## config.mk

```make
export PLATFORM = ihp-sg13g2
export DESIGN_NAME = regfile_wb_arbiter
export DESIGN_NICKNAME = d
export VERILOG_FILES = /design/src/rtl/regfile_wb_arbiter.sv
export SDC_FILE = /design/constraint.sdc
export NUM_CORES = 1
export LEC_CHECK = 0
export ABC_AREA = 1
export BUFFER_PORTS_ARGS = -buffer_cell sg13g2_buf_2
export CAP_MARGIN = 10
export CELL_PAD_IN_SITES_DETAIL_PLACEMENT = 1
export CELL_PAD_IN_SITES_GLOBAL_PLACEMENT = 2
export CORE_MARGIN = 25
export CORE_UTILIZATION = 25
export CTS_CLUSTER_SIZE = 6
export DETAILED_ROUTE_END_ITERATION = 12
export GPL_TIMING_DRIVEN = 0
export MAX_ROUTING_LAYER = Metal4
export PLACE_DENSITY = 0.87
export REMOVE_ABC_BUFFERS = 1
export SLEW_MARGIN = 25
export SYNTH_ARGS = -nofsm -noshare
export SYNTH_HDL_FRONTEND = slang
export SYNTH_SLANG_ARGS = --single-unit
```

## constraint.sdc

```tcl
create_clock -name clk -period 1.12 [get_ports clk]
set_input_delay 0.224 -clock clk [delete_from_list [all_inputs] [get_ports clk]]
set_output_delay 0.224 -clock clk [all_outputs]
set_load 0.01 [all_outputs]
```

## src/rtl/regfile_wb_arbiter.sv

```systemverilog
// Round-robin arbiter sharing the register-file write port between EX and MEM writeback.
// Optional RAW scoreboard is compiled in when REGFILE_WB_SCOREBOARD_EN is defined.
module regfile_wb_arbiter #(
    parameter int DATA_W = 32,
    parameter int ADDR_W = 5
) (
    input  logic              clk,
    input  logic              rst_n,
    input  logic              ex_valid,
    output logic              ex_ready,
    input  logic [ADDR_W-1:0] ex_rd,
    input  logic [DATA_W-1:0] ex_data,
    input  logic              mem_valid,
    output logic              mem_ready,
    input  logic [ADDR_W-1:0] mem_rd,
    input  logic [DATA_W-1:0] mem_data,
    output logic              rf_we,
    output logic [ADDR_W-1:0] rf_rd,
    output logic [DATA_W-1:0] rf_wdata,
    input  logic              sb_set,
    input  logic [ADDR_W-1:0] sb_rd,
    input  logic [ADDR_W-1:0] issue_rs1,
    input  logic [ADDR_W-1:0] issue_rs2,
    output logic              issue_hazard
);

    // Handshake: a writeback transfers at a rising edge when valid && ready.
    // The requester holds valid/rd/data stable until ready; ready depends only on
    // the valids and rr_last, is never raised without its valid, and at most one is high.
    localparam logic SRC_EX  = 1'b0;
    localparam logic SRC_MEM = 1'b1;

    logic              rr_last_q, rr_last_d;
    logic              rf_we_q, rf_we_d;
    logic [ADDR_W-1:0] rf_rd_q, rf_rd_d;
    logic [DATA_W-1:0] rf_wdata_q, rf_wdata_d;

    logic              grant_any;
    logic [ADDR_W-1:0] grant_rd;
    logic [DATA_W-1:0] grant_data;

    // On a tie, EX wins unless it was the last source granted.
    always_comb begin
        ex_ready  = 1'b0;
        mem_ready = 1'b0;
        if (rst_n) begin
            if (ex_valid && (!mem_valid || rr_last_q == SRC_MEM)) begin
                ex_ready = 1'b1;
            end else if (mem_valid) begin
                mem_ready = 1'b1;
            end
        end
    end

    always_comb begin
        grant_any  = ex_ready | mem_ready;
        grant_rd   = mem_ready ? mem_rd : ex_rd;
        grant_data = mem_ready ? mem_data : ex_data;
    end

    always_comb begin
        rr_last_d  = rr_last_q;
        rf_we_d    = 1'b0;
        rf_rd_d    = rf_rd_q;
        rf_wdata_d = rf_wdata_q;
        if (ex_ready) begin
            rr_last_d = SRC_EX;
        end else if (mem_ready) begin
            rr_last_d = SRC_MEM;
        end
        // x0 writes are accepted but never reach the register file.
        if (grant_any) begin
            rf_we_d    = (grant_rd != '0);
            rf_rd_d    = grant_rd;
            rf_wdata_d = grant_data;
        end
    end

    always_ff @(posedge clk or negedge rst_n) begin
        if (!rst_n) begin
            rr_last_q  <= SRC_MEM;
            rf_we_q    <= 1'b0;
            rf_rd_q    <= '0;
            rf_wdata_q <= '0;
        end else begin
            rr_last_q  <= rr_last_d;
            rf_we_q    <= rf_we_d;
            rf_rd_q    <= rf_rd_d;
            rf_wdata_q <= rf_wdata_d;
        end
    end

    assign rf_we    = rf_we_q;
    assign rf_rd    = rf_rd_q;
    assign rf_wdata = rf_wdata_q;

`ifdef REGFILE_WB_SCOREBOARD_EN
    localparam int NREG = 1 << ADDR_W;

    logic [NREG-1:0] busy_q, busy_d;

    // Clear first, then set, so a newer producer issued on the same edge keeps the bit.
    always_comb begin
        busy_d = busy_q;
        if (grant_any && grant_rd != '0) begin
            busy_d[grant_rd] = 1'b0;
        end
        if (sb_set && sb_rd != '0) begin
            busy_d[sb_rd] = 1'b1;
        end
        busy_d[0] = 1'b0;
    end

    always_ff @(posedge clk or negedge rst_n) begin
        if (!rst_n) begin
            busy_q <= '0;
        end else begin
            busy_q <= busy_d;
        end
    end

    assign issue_hazard = busy_q[issue_rs1] | busy_q[issue_rs2];
`else
    logic unused_sb_inputs;
    assign unused_sb_inputs = ^{sb_set, sb_rd, issue_rs1, issue_rs2};
    assign issue_hazard     = 1'b0;
`endif

endmodule

```

-- Yosys cells after proc, flatten, opt, wreduce, memory -nomap -nowiden
Index checks and enable logic that the tools add are counted.
- muxes and demuxes: 10
- reduce and logical (&&, ||, !) cells: 5
- bitwise operators: 1
- operators by type and width (kind ; number):
    two-way mux 32 bit ; 1
    two-way mux 1 bit ; 8
    two-way mux 5 bit ; 1
    nonzero test 5 bit ; 1
    nonzero test 2 bit ; 1
    logical AND 1 bit ; 1
    zero test 1 bit ; 1
    logical OR 1 bit ; 1
    OR 1 bit ; 1
- bits of input ports: 94
- flip-flop bits (word level): 39

-- Logic depth before layout (Yosys ltp)
Gate-level depths: netlist of run 1.
- word-level depth: 8
- mapped depth: 8

-- Least setup slack after synthesis of run 1
OpenSTA, ideal clock, no wires.
- path kind: in2reg
- start: input rst_n
- end: register rf_wdata_q[29], in the netlist rf_wdata[29]
- required time: 0.990 ns
- path buffers: 1
- setup time: 0.130 ns
- setup slack: 0.264 ns
- data arrival time: 0.725 ns
- cell stages on the path: 7
- cell sequence: nand2_2 > inv_2 > nand2_2 > inv_2 > buf_2 > a22oi_1 > o21ai_1
- cells in the longest elaborated chain, start to end: 2
- RTL lines (item ; line ; text):
    start, declared ; 8 ; input logic rst_n,
    two-way mux 1 bit ; 46 ; if (rst_n) begin
    two-way mux 32 bit or OR 1 bit (tied branches) ; 58, 56 ;
    end signal, assigned ; 89 ; rf_wdata_q <= rf_wdata_d;
    end, declared ; 36 ; logic [DATA_W-1:0] rf_wdata_q, rf_wdata_d;
Several ways; a longest one is shown, not always the timed one.
A chain may end at the register's enable or synchronous reset.

-- Final worst setup path of run 1
- start: register rr_last_q
- end: output mem_ready
- cells in the longest elaborated chain, start to end: 4
- RTL lines (item ; line ; text):
    start, declared ; 33 ; logic rr_last_q, rr_last_d;
    start signal, assigned ; 86 ; rr_last_q <= rr_last_d;
    logical OR 1 bit ; 47 ; if (ex_valid && (!mem_valid || rr_last_q == SRC_MEM)) begin
    logical AND 1 bit ; 47 ;
    two-way mux 1 bit ; 47 ;
    two-way mux 1 bit ; 46 ;
    end, declared ; 14 ; output logic mem_ready,
Every way passes these cells.

==> metrics.cfg, run 1 <==
[logic_synthesis]
synthCells=201
ys_types=18
synth_top_area_frac=0.583
ys_ff_latch=39
yosysSeqAreaShare=0.583
syn_area_um2=3280
syn_avg_cell_area_um2=16.3
synth_top_cell_by_area=dfrbpq_1
synth_area_leaders=dfrbpq_1 58%, nand3_1 8.3%, nand2_1 7.3%
synth_warnings=1

[setup_path]
crit_required_ps=900
crit_type=register to output port
end_kind=output port
crit_arrival_ps=850
r2r_slack_ps=80
r2r_cells=10
critPathLaunchType=register
crit_fanout=4

[power_and_ir_drop]
p_clk_frac=0.179
ir_drop_v=0.0147
leakage_uw=0.477
p_total_uw=3490
p_comb_frac=0.189
seqPwrFrac=0.631
p_switching_uw=728
swShare=0.208
p_int_uw=2770
powerDensity_nw_per_um2=714

[sta]
rsz0062_at_grt=yes
final-setup-viol-count=0
hold_viol_final=0
drv_fanout=0
drv_slew=0
min_period_ps=1080
relSlewSlack=0.898
final.setup_skew_ps=2.59
post-route-period-util=0.963
tightestPinTransition_ps=255
timing.fmax_mhz=927
timing.hold.ws_ps=174

[detailed_routing]
wl_metal3_mm=5.09
drc=0
metal2Wirelength_mm=6.61
ant_nets=0
drt_first_pass_iters=3
dr_total_vias=1870
drt-wirelength-per-cell_um=33.4
drt_iter0_drc=69
wirelength_mm=11.7
dr_wl_metal4_um=18
viasPerCell=5.33

[placement]
hpwl_mm=9.55
gp_congestion=0.696
dpl-instance-area_um2=4420
portBuffers=117
dp.cells=331

[global_route]
grt_pass1_wl_mm=16.3
gr-total-overflow=0
antenna_found_initial=0
metal4_usage=0
grt_util_all_layers=0.0797
grtUsagemetal2=0.145
grt_start_max_net_pins=9
first_global_vias=2065
grt-busiest-layer=Metal2
metal3_usage=0.0909

[clocking]
clockBufferDepth=2
cts_tree=done
htreeDepth=3
clkTransAtPathRegs_ps=40
clock-sinks=39
clk_latency_ps=220
cts_buffers=9
ctsRootBufferMaster=buf_4

[cells_and_area]
final_layout_size_suffix_gt1_frac=0.430
stdcell_area_um2=4900
area_delta_synth_final_pct=49.3
stdcell_count=351
final_cell_mix=120 x buf_2, 38 x dfrbpq_1, 32 x nand2_1, 30 x nand3_1, 25 x inv_1
nFillCells=902
final_common_cell=buf_2
diodes=0
nNetsFinal=446
final_util=0.393

[run]
drv_cap=0

[floorplanning]
core-area_um2=12500
die_y_um=165
tap_cells=0
rows=29
dieWidth_um=165
io_pins=135
start_util=0.263
die_area_um2=27100

[worst_hold_path]
hold_path_class=input pin to async pin

[status]
status=complete, no violations

-- critical path, stage by stage (launching register included) --
cell and delay (ps):
dfrbpq_2 190, nand2_2 60, nand2_2 40, nand2_2 80, buf_8 100, inv_8 30
buf_16 70, buf_16 60
-- per-stage QoR --
stage | setup TNS [ps] | worst slack, ps
6_report | 0 | 41.5
5_1_grt | -103 | -51.4
4_1_cts | -574 | -70.7
3_5_place_dp | -31390 | -950
3_3_place_gp | -40070 | -1290
2_1_floorplan | -2400 | -200
-- cell type report --
| type | instances | area [um2] | area share |
|---|---|---|---|
| sequential | 39 | 1910 | 0.391 |
| timing repair buffer | 152 | 1560 | 0.319 |
| multi-input combinational | 122 | 1110 | 0.227 |
| inverter | 27 | 167 | 0.0341 |
| clock buffer | 9 | 131 | 0.0267 |
| tie | 1 | 7.26 | 0.00148 |
| clock inverter | 1 | 5.44 | 0.00111 |
-- synth_stat cells --
cell       n
a21o_1     1
a21oi_1    3
a22oi_1   20
buf_1      3
buf_2      9
dfrbpq_1  39
inv_1     25
inv_2      2
mux2_1     2
nand2_1   33
nand2_2    4
nand2b_1   2
nand3_1   30
nand3b_1   1
nor2_1     4
nor2b_1    2
o21ai_1   20
tielo      1
-- cell families after synthesis --
family | count (synthesis) | synth area share
compound gates | 44 | 0.134
other cells | 1 | 0.00221
mux | 2 | 0.0111
buf+inv | 39 | 0.0775
flops | 39 | 0.583
simple gates | 76 | 0.193
-- flip-flops by register name, indices dropped and copies added (netlist names) --
name       flops
rf_rd          5
rf_wdata      32
rf_we          1
rr_last_q      1
-- power groups by stage --
stage / logic (uW) / registers (uW) / clock network (uW)
6_report: 661 / 2210 / 626
3_5_place_dp: 607 / 2230 / 0
5_1_grt: 731 / 2220 / 711
3_3_place_gp: 566 / 2220 / 0
2_1_floorplan: 175 / 2260 / 0
4_1_cts: 644 / 2210 / 657
-- layer usage --
layer / vias up / part of all wire
Metal5: - / 0
Metal4: 0 / 0.0015
Metal3: 6 / 0.43
Metal2: 856 / 0.56
Metal1: 1008 / -
-- final timing paths --
kind                                                from                  endpoint
worst min register to register  rf_wdata[20]$_DFFE_PN0P_  rf_wdata[20]$_DFFE_PN0P_
worst min-delay path                               rst_n   rf_wdata[9]$_DFFE_PN0P_
max in group asynchronous                          rst_n  rf_wdata[11]$_DFFE_PN0P_
worst max register to register     rr_last_q$_DFFE_PN1P_           rf_we$_DFF_PN0_
min in group clk                             mem_data[2]   rf_wdata[2]$_DFFE_PN0P_
worst max-delay path               rr_last_q$_DFFE_PN1P_                 mem_ready
-- what timing repair did --
item	4_1_cts	5_1_grt
gates resized for setup	31	14
pin swaps	1	1
setup endpoints to repair	41	32
setup buffers	3	9
hold buffers	0	0
hold endpoints to repair	0	0
Note: power is estimated with default switching activity, not from simulation.
==> run 2, diff against run 1 <==
SETUP_SLACK_MARGIN = 0.5   (was unset)
==> metrics.cfg, run 2 (synthesis gave the netlist of run 1 again) <==
[status]
status=complete, no violations  ; unchanged

[cells_and_area]
stdcell_count=410  ; was 351
final_util=0.499  ; was 0.393
final_layout_size_suffix_gt1_frac=0.490  ; was 0.430
area_delta_synth_final_pct=89.6  ; was 49.3%
nNetsFinal=505  ; was 446
final_common_cell=buf_2  ; unchanged
diodes=0  ; unchanged
final_cell_mix=111 x buf_2, 53 x buf_1, 30 x nand3_1, 28 x dfrbpq_1, 27 x buf_8  ; was 120 x buf_2, 38 x dfrbpq_1, 32 x nand2_1, 30 x nand3_1, 25 x inv_1
nFillCells=844  ; was 902
stdcell_area_um2=6220  ; was 4900 um2
largest_reg_flops=32  ; unchanged

[global_route]
first_global_vias=2325  ; was 2065
grt_util_all_layers=0.0902  ; was 0.0797
grt_start_max_net_pins=9  ; unchanged
gr-total-overflow=0  ; unchanged
antenna_found_initial=0  ; unchanged
grt_pass1_wl_mm=18.5  ; was 16.3 mm

[sta]
tightestPinTransition_ps=213  ; was 255 ps
final-setup-viol-count=0  ; unchanged
relSlewSlack=0.915  ; was 0.898
drv_fanout=0  ; unchanged
timing.fmax_mhz=901  ; was 927 MHz
min_period_ps=1110  ; was 1080 ps
final.setup_skew_ps=5.33  ; was 2.59 ps
drv_slew=0  ; unchanged
rsz0062_at_grt=yes  ; unchanged
post-route-period-util=0.991  ; was 0.963
hold_viol_final=0  ; unchanged

[setup_path]
cp_num_buf_inv=6  ; was 4
crit_required_ps=1210  ; was 900 ps
crit_fanout=3  ; was 4
end_kind=register  ; was output port
crit_slowest_cell=dfrbpq_2  ; unchanged
critPathMaxStageDelay_ps=190  ; about the same
cpMostUsedCell=buf_1  ; was nand2_2
crit_chain=nand2_2 > buf_1 > nand3_1 > buf_1 > nand2_2 > buf_8 > buf_16 > buf_4 > buf_1 > o21ai_1  ; was nand2_2 > nand2_2 > nand2_2 > buf_8 > inv_8 > buf_16 > buf_16
critPathLaunchType=register  ; unchanged
crit_type=register to register  ; was register to output port
crit_family=buffers and inverters  ; unchanged
crit_arrival_ps=1200  ; was 850 ps

[detailed_routing]
drt_iter0_drc=89  ; was 69
drt_first_pass_iters=4  ; was 3
wl_metal3_mm=5.30  ; was 5.09 mm
drc=0  ; unchanged
viasPerCell=5.19  ; was 5.33
wirelength_mm=13.6  ; was 11.7 mm
dr_total_vias=2129  ; was 1870
dr_wl_metal4_um=78  ; was 18 um
ant_nets=0  ; unchanged
metal2Wirelength_mm=8.23  ; was 6.61 mm
drt-wirelength-per-cell_um=33.2  ; was 33.4 um

[placement]
dp.cells=331  ; unchanged
dpl-instance-area_um2=4420  ; unchanged
gp_congestion=0.696  ; unchanged
portBuffers=117  ; unchanged
hpwl_mm=9.55  ; unchanged

[floorplanning]
die_area_um2=27100  ; unchanged
dieWidth_um=165  ; unchanged
die_y_um=165  ; unchanged
tap_cells=0  ; unchanged
io_pins=135  ; unchanged
core-area_um2=12500  ; unchanged
start_util=0.263  ; unchanged
rows=29  ; unchanged

[clocking]
cts_buffers=9  ; unchanged
clkTransAtPathRegs_ps=50  ; was 40 ps
ctsRootBufferMaster=buf_4  ; unchanged
clockBufferDepth=2  ; unchanged
clock-sinks=39  ; unchanged
cts_tree=done  ; unchanged
clk_latency_ps=230  ; was 220 ps
htreeDepth=3  ; unchanged
postCtsHoldBufs=0  ; unchanged

[run]
drv_cap=0  ; unchanged

[power_and_ir_drop]
powerDensity_nw_per_um2=629  ; was 714 nW/um2
ir_drop_v=0.00643  ; was 0.0147 V
leakage_uw=0.419  ; was 0.477 uW

[worst_hold_path]
hold_path_class=input pin to register  ; was input pin to async pin

==> run 2: cell count changes in the layout (fill, tap and decap cells not counted), sizes merged <==
cell / change
buf: +59
==> run 2: per-stage QoR <==
stage	hold slack, ps	setup TNS [ps]	worst slack (ps)	total power (uW)
floorplan	302	-2400	-200	2440
global placement	289	-40070	-1290	2790
detailed placement	292	-31390	-950	2830
CTS	171	0	10.4	3750
global route	171	-1070	-69.9	4090
finish	189	0	10.0	3910
==> run 2: layout make-up <==
type / instances / area (um2) / area share
timing repair buffer: 211 / 2810 / 0.452
sequential: 39 / 1930 / 0.310
tie: 1 / 7.26 / 0.00117
clock buffer: 9 / 131 / 0.0210
inverter: 27 / 169 / 0.0271
clock inverter: 1 / 5.44 / 0.000875
multi-input combinational: 122 / 1160 / 0.187
==> run 2: worst paths after layout <==
| check | start | end | slack, ps | cells past startpoint |
|---|---|---|---|---|
| hold / removal | mem_data[5] | rf_wdata[5]$_DFFE_PN0P_ | 190 | 3 |
| setup / recovery | rr_last_q$_DFFE_PN1P_ | rf_wdata[12]$_DFFE_PN0P_ | 10 | 10 |
| setup reg to reg | rr_last_q$_DFFE_PN1P_ | rf_wdata[12]$_DFFE_PN0P_ | 10 | 10 |
| max in group asynchronous | rst_n | rf_wdata[25]$_DFFE_PN0P_ | 570 | 4 |
| min in group asynchronous | rst_n | rf_we$_DFF_PN0_ | 290 | 3 |
| hold reg to reg | rf_wdata[15]$_DFFE_PN0P_ | rf_wdata[15]$_DFFE_PN0P_ | 310 | 2 |
==> run 2: worst register-to-register path, stage delays in order, from the launching register on <==
cell and delay, ps:
dfrbpq_2 190, nand2_2 60, buf_1 80, nand3_1 50, buf_1 90, nand2_2 50
buf_8 90, buf_16 70, buf_4 80, buf_1 90, o21ai_1 110
==> run 2: layer usage <==
metal   global-route usage  vias up  part of all wire
Metal5                   -        -                 0
Metal3              0.0939       10              0.39
Metal2               0.174      993              0.60
Metal4             0.00119        0            0.0057
Metal1                   -     1126                 -
==> run 2: power breakdown <==
| group | internal (uW) | total [uW] | switching, uW |
|---|---|---|---|
| sequential | 2150 | 2230 | 74.4 |
| combinational | 625 | 1050 | 427 |
| clock | 298 | 634 | 336 |
| total | 3080 | 3910 | 837 |
==> run 2: repair_timing <==
action | CTS | global route
endpoints found under the setup margin | 109 | 79
resized for setup | 104 | 43
pin swaps | 7 | 7
setup buffers | 53 | 16
endpoints found under the hold margin | 0 | 0
==> run 3, diff against run 2 <==
CORE_UTILIZATION = 22   (was 25)
PLACE_DENSITY = 0.81   (was 0.87)
clock period = 1 ns   (was 1.12 ns; I/O delays follow)
==> metrics.cfg, run 3 (synthesis gave the netlist of run 1 again) <==
[worst_hold_path]
hold_path_class=input pin to register  ; unchanged
holdPathStages=3  ; unchanged
worstHoldEndpoint=rf_wdata[26]$_DFFE_PN0P_  ; was rf_wdata[5]$_DFFE_PN0P_
min_from=mem_data[26]  ; was mem_data[5]

[detailed_routing]
drt_first_pass_iters=4  ; unchanged
wl_metal3_mm=5.24  ; was 5.30 mm
drc=0  ; unchanged
viasPerCell=5.09  ; was 5.19
dr_wl_metal4_um=106  ; was 78 um
drt_iter0_drc=95  ; was 89
dr_total_vias=2083  ; was 2129
drt-wirelength-per-cell_um=32.3  ; was 33.2 um
ant_nets=0  ; unchanged
metal2Wirelength_mm=7.87  ; was 8.23 mm
wirelength_mm=13.2  ; was 13.6 mm

[cells_and_area]
stdcell_count=409  ; was 410
diodes=0  ; unchanged
final_util=0.431  ; was 0.499
final_common_cell=buf_2  ; unchanged
nNetsFinal=504  ; was 505
area_delta_synth_final_pct=87.0  ; was 89.6%
multi_input_area_um2=1200  ; was 1160 um2
final_layout_size_suffix_gt1_frac=0.513  ; was 0.490
final_cell_mix=114 x buf_2, 52 x buf_1, 30 x nand3_1, 29 x dfrbpq_1, 25 x buf_8  ; was 111 x buf_2, 53 x buf_1, 30 x nand3_1, 28 x dfrbpq_1, 27 x buf_8
nFillCells=1010  ; was 844
stdcell_area_um2=6130  ; was 6220 um2
seq_area_um2=1930  ; about the same
largest_reg_flops=32  ; unchanged

[sta]
final-setup-viol-count=37  ; was 0
post-route-period-util=1.08  ; was 0.991
drv_fanout=0  ; unchanged
final.setup_skew_ps=6.03  ; was 5.33 ps
drv_slew=0  ; unchanged
min_period_ps=1080  ; was 1110 ps
tightestPinTransition_ps=164  ; was 213 ps
hold_viol_final=0  ; unchanged
relSlewSlack=0.935  ; was 0.915
fin_ws_ps=-77.0  ; was 10.0 ps
timing.fmax_mhz=928  ; was 901 MHz
rsz0062_at_grt=yes  ; unchanged

[setup_path]
critPathLaunchType=register  ; unchanged
critPathMaxStageDelay_ps=190  ; about the same
crit_slowest_cell=dfrbpq_1  ; was dfrbpq_2
crit_arrival_ps=1200  ; about the same
crit_fanout=5  ; was 3
r2r-end=rf_we$_DFF_PN0_  ; was rf_wdata[12]$_DFFE_PN0P_
r2r_slack_ps=-80  ; was 10 ps
end_kind=register  ; unchanged
crit_type=register to register  ; unchanged
cp_num_buf_inv=4  ; was 6
r2r_cells=11  ; was 10
crit_chain=nand2_2 > nand2_2 > buf_1 > buf_1 > buf_1 > buf_2 > nand3_1 > nand2_2 > nand3_1 > nor2b_2 > nor2b_1  ; was nand2_2 > buf_1 > nand3_1 > buf_1 > nand2_2 > buf_8 > buf_16 > buf_4 > buf_1 > o21ai_1
reg2reg_from=rr_last_q$_DFFE_PN1P_  ; unchanged
crit_family=simple AND/OR/NAND/NOR gates  ; was buffers and inverters
crit_required_ps=1120  ; was 1210 ps
crit_start=rr_last_q$_DFFE_PN1P_  ; unchanged

[floorplanning]
io_pins=135  ; unchanged
rows=31  ; was 29
tap_cells=0  ; unchanged
dieWidth_um=172  ; was 165 um
die_y_um=172  ; was 165 um
core-area_um2=14200  ; was 12500 um2
start_util=0.231  ; was 0.263
die_area_um2=29600  ; was 27100 um2

[status]
violations=setup timing
status=finished, violations left  ; was complete, no violations

[power_and_ir_drop]
leakage_uw=0.527  ; was 0.419 uW
ir_drop_v=0.00690  ; was 0.00643 V
p_total_uw=4370  ; was 3910 uW
powerDensity_nw_per_um2=713  ; was 629 nW/um2

[global_route]
metal3_usage=0.0849  ; was 0.0939
first_global_vias=2341  ; was 2325
antenna_found_initial=0  ; unchanged
grt-busiest-layer=Metal2  ; unchanged
grtUsagemetal2=0.159  ; was 0.174
gr-total-overflow=0  ; unchanged
grt_pass1_wl_mm=18.5  ; about the same
metal4_usage=0.000307  ; was 0.00119
grt_start_max_net_pins=9  ; unchanged
grt_util_all_layers=0.0817  ; was 0.0902

[clocking]
ctsRootBufferMaster=buf_4  ; unchanged
clk_latency_ps=230  ; about the same
cts_tree=done  ; unchanged
clkTransAtPathRegs_ps=50  ; about the same
cts_buffers=9  ; unchanged
clockBufferDepth=2  ; unchanged
htreeDepth=3  ; unchanged
clock-sinks=39  ; unchanged

[placement]
dp.cells=334  ; was 331
gp_congestion=0.644  ; was 0.696
hpwl_mm=9.91  ; was 9.55 mm
portBuffers=117  ; unchanged
dpl-instance-area_um2=4440  ; was 4420 um2
dp_slack_ps=-1020  ; was -950 ps

[run]
drv_cap=0  ; unchanged

==> run 3: cell count changes in the layout (fill, tap and decap cells not counted), sizes merged <==
cell,delta
buf,-1
==> run 3: metrics by stage <==
stage | hold slack [ps] | setup TNS [ps]
4_1_cts | 151 | -904
3_3_place_gp | 289 | -44640
6_report | 164 | -1360
5_1_grt | 147 | -4480
3_5_place_dp | 290 | -36850
2_1_floorplan | 297 | -4700
==> run 3: worst reg2reg max path: cells and delay by family, from the launching register on <==
family / cells / stage delay [ps]
flip-flops: 1 / 190
buffers and inverters: 4 / 300
AND/OR/NAND/NOR: 7 / 470
==> run 3: power breakdown <==
part / internal, uW / total [uW] / switching [uW]
registers: 2410 / 2490 / 81.9
clock network: 333 / 708 / 375
logic: 688 / 1170 / 480
==> run 3: routing by layer <==
layer | part of all wire | vias up
Metal5 | 0 | -
Metal4 | 0.0080 | 0
Metal3 | 0.40 | 20
Metal2 | 0.60 | 936
Metal1 | - | 1127
==> run 3: what timing repair did <==
item / 4_1_cts / 5_1_grt
setup buffers: 53 / 12
gates cloned: 0 / 0
resized for setup: 103 / 54
endpoints found under the hold margin: 0 / 0
setup endpoints to repair: 113 / 80
pin swaps: 6 / 4
hold buffers: 0 / 0
==> run 3: worst max path at each step <==
| stage | end | slack, ps | cells after the start |
|---|---|---|---|
| 3_3_place_gp | rf_wdata[24]$_DFFE_PN0P_ | -1400 | 6 |
| 2_1_floorplan | rf_wdata[10]$_DFFE_PN0P_ | -300 | 6 |
| 5_1_grt | rf_we$_DFF_PN0_ | -170 | 11 |
| 4_1_cts | mem_ready | -90 | 7 |
| 3_5_place_dp | rf_wdata[16]$_DFFE_PN0P_ | -1020 | 12 |
| 6_report | rf_we$_DFF_PN0_ | -80 | 11 |
==> run 3: final cells by class <==
type	count	area share
multi-input cells	122	0.196
clock inverters	1	0.000887
inverters	27	0.0293
clock buffers	9	0.0213
flip-flops and latches	39	0.314
repair buffers	210	0.437
tie cells	1	0.00118
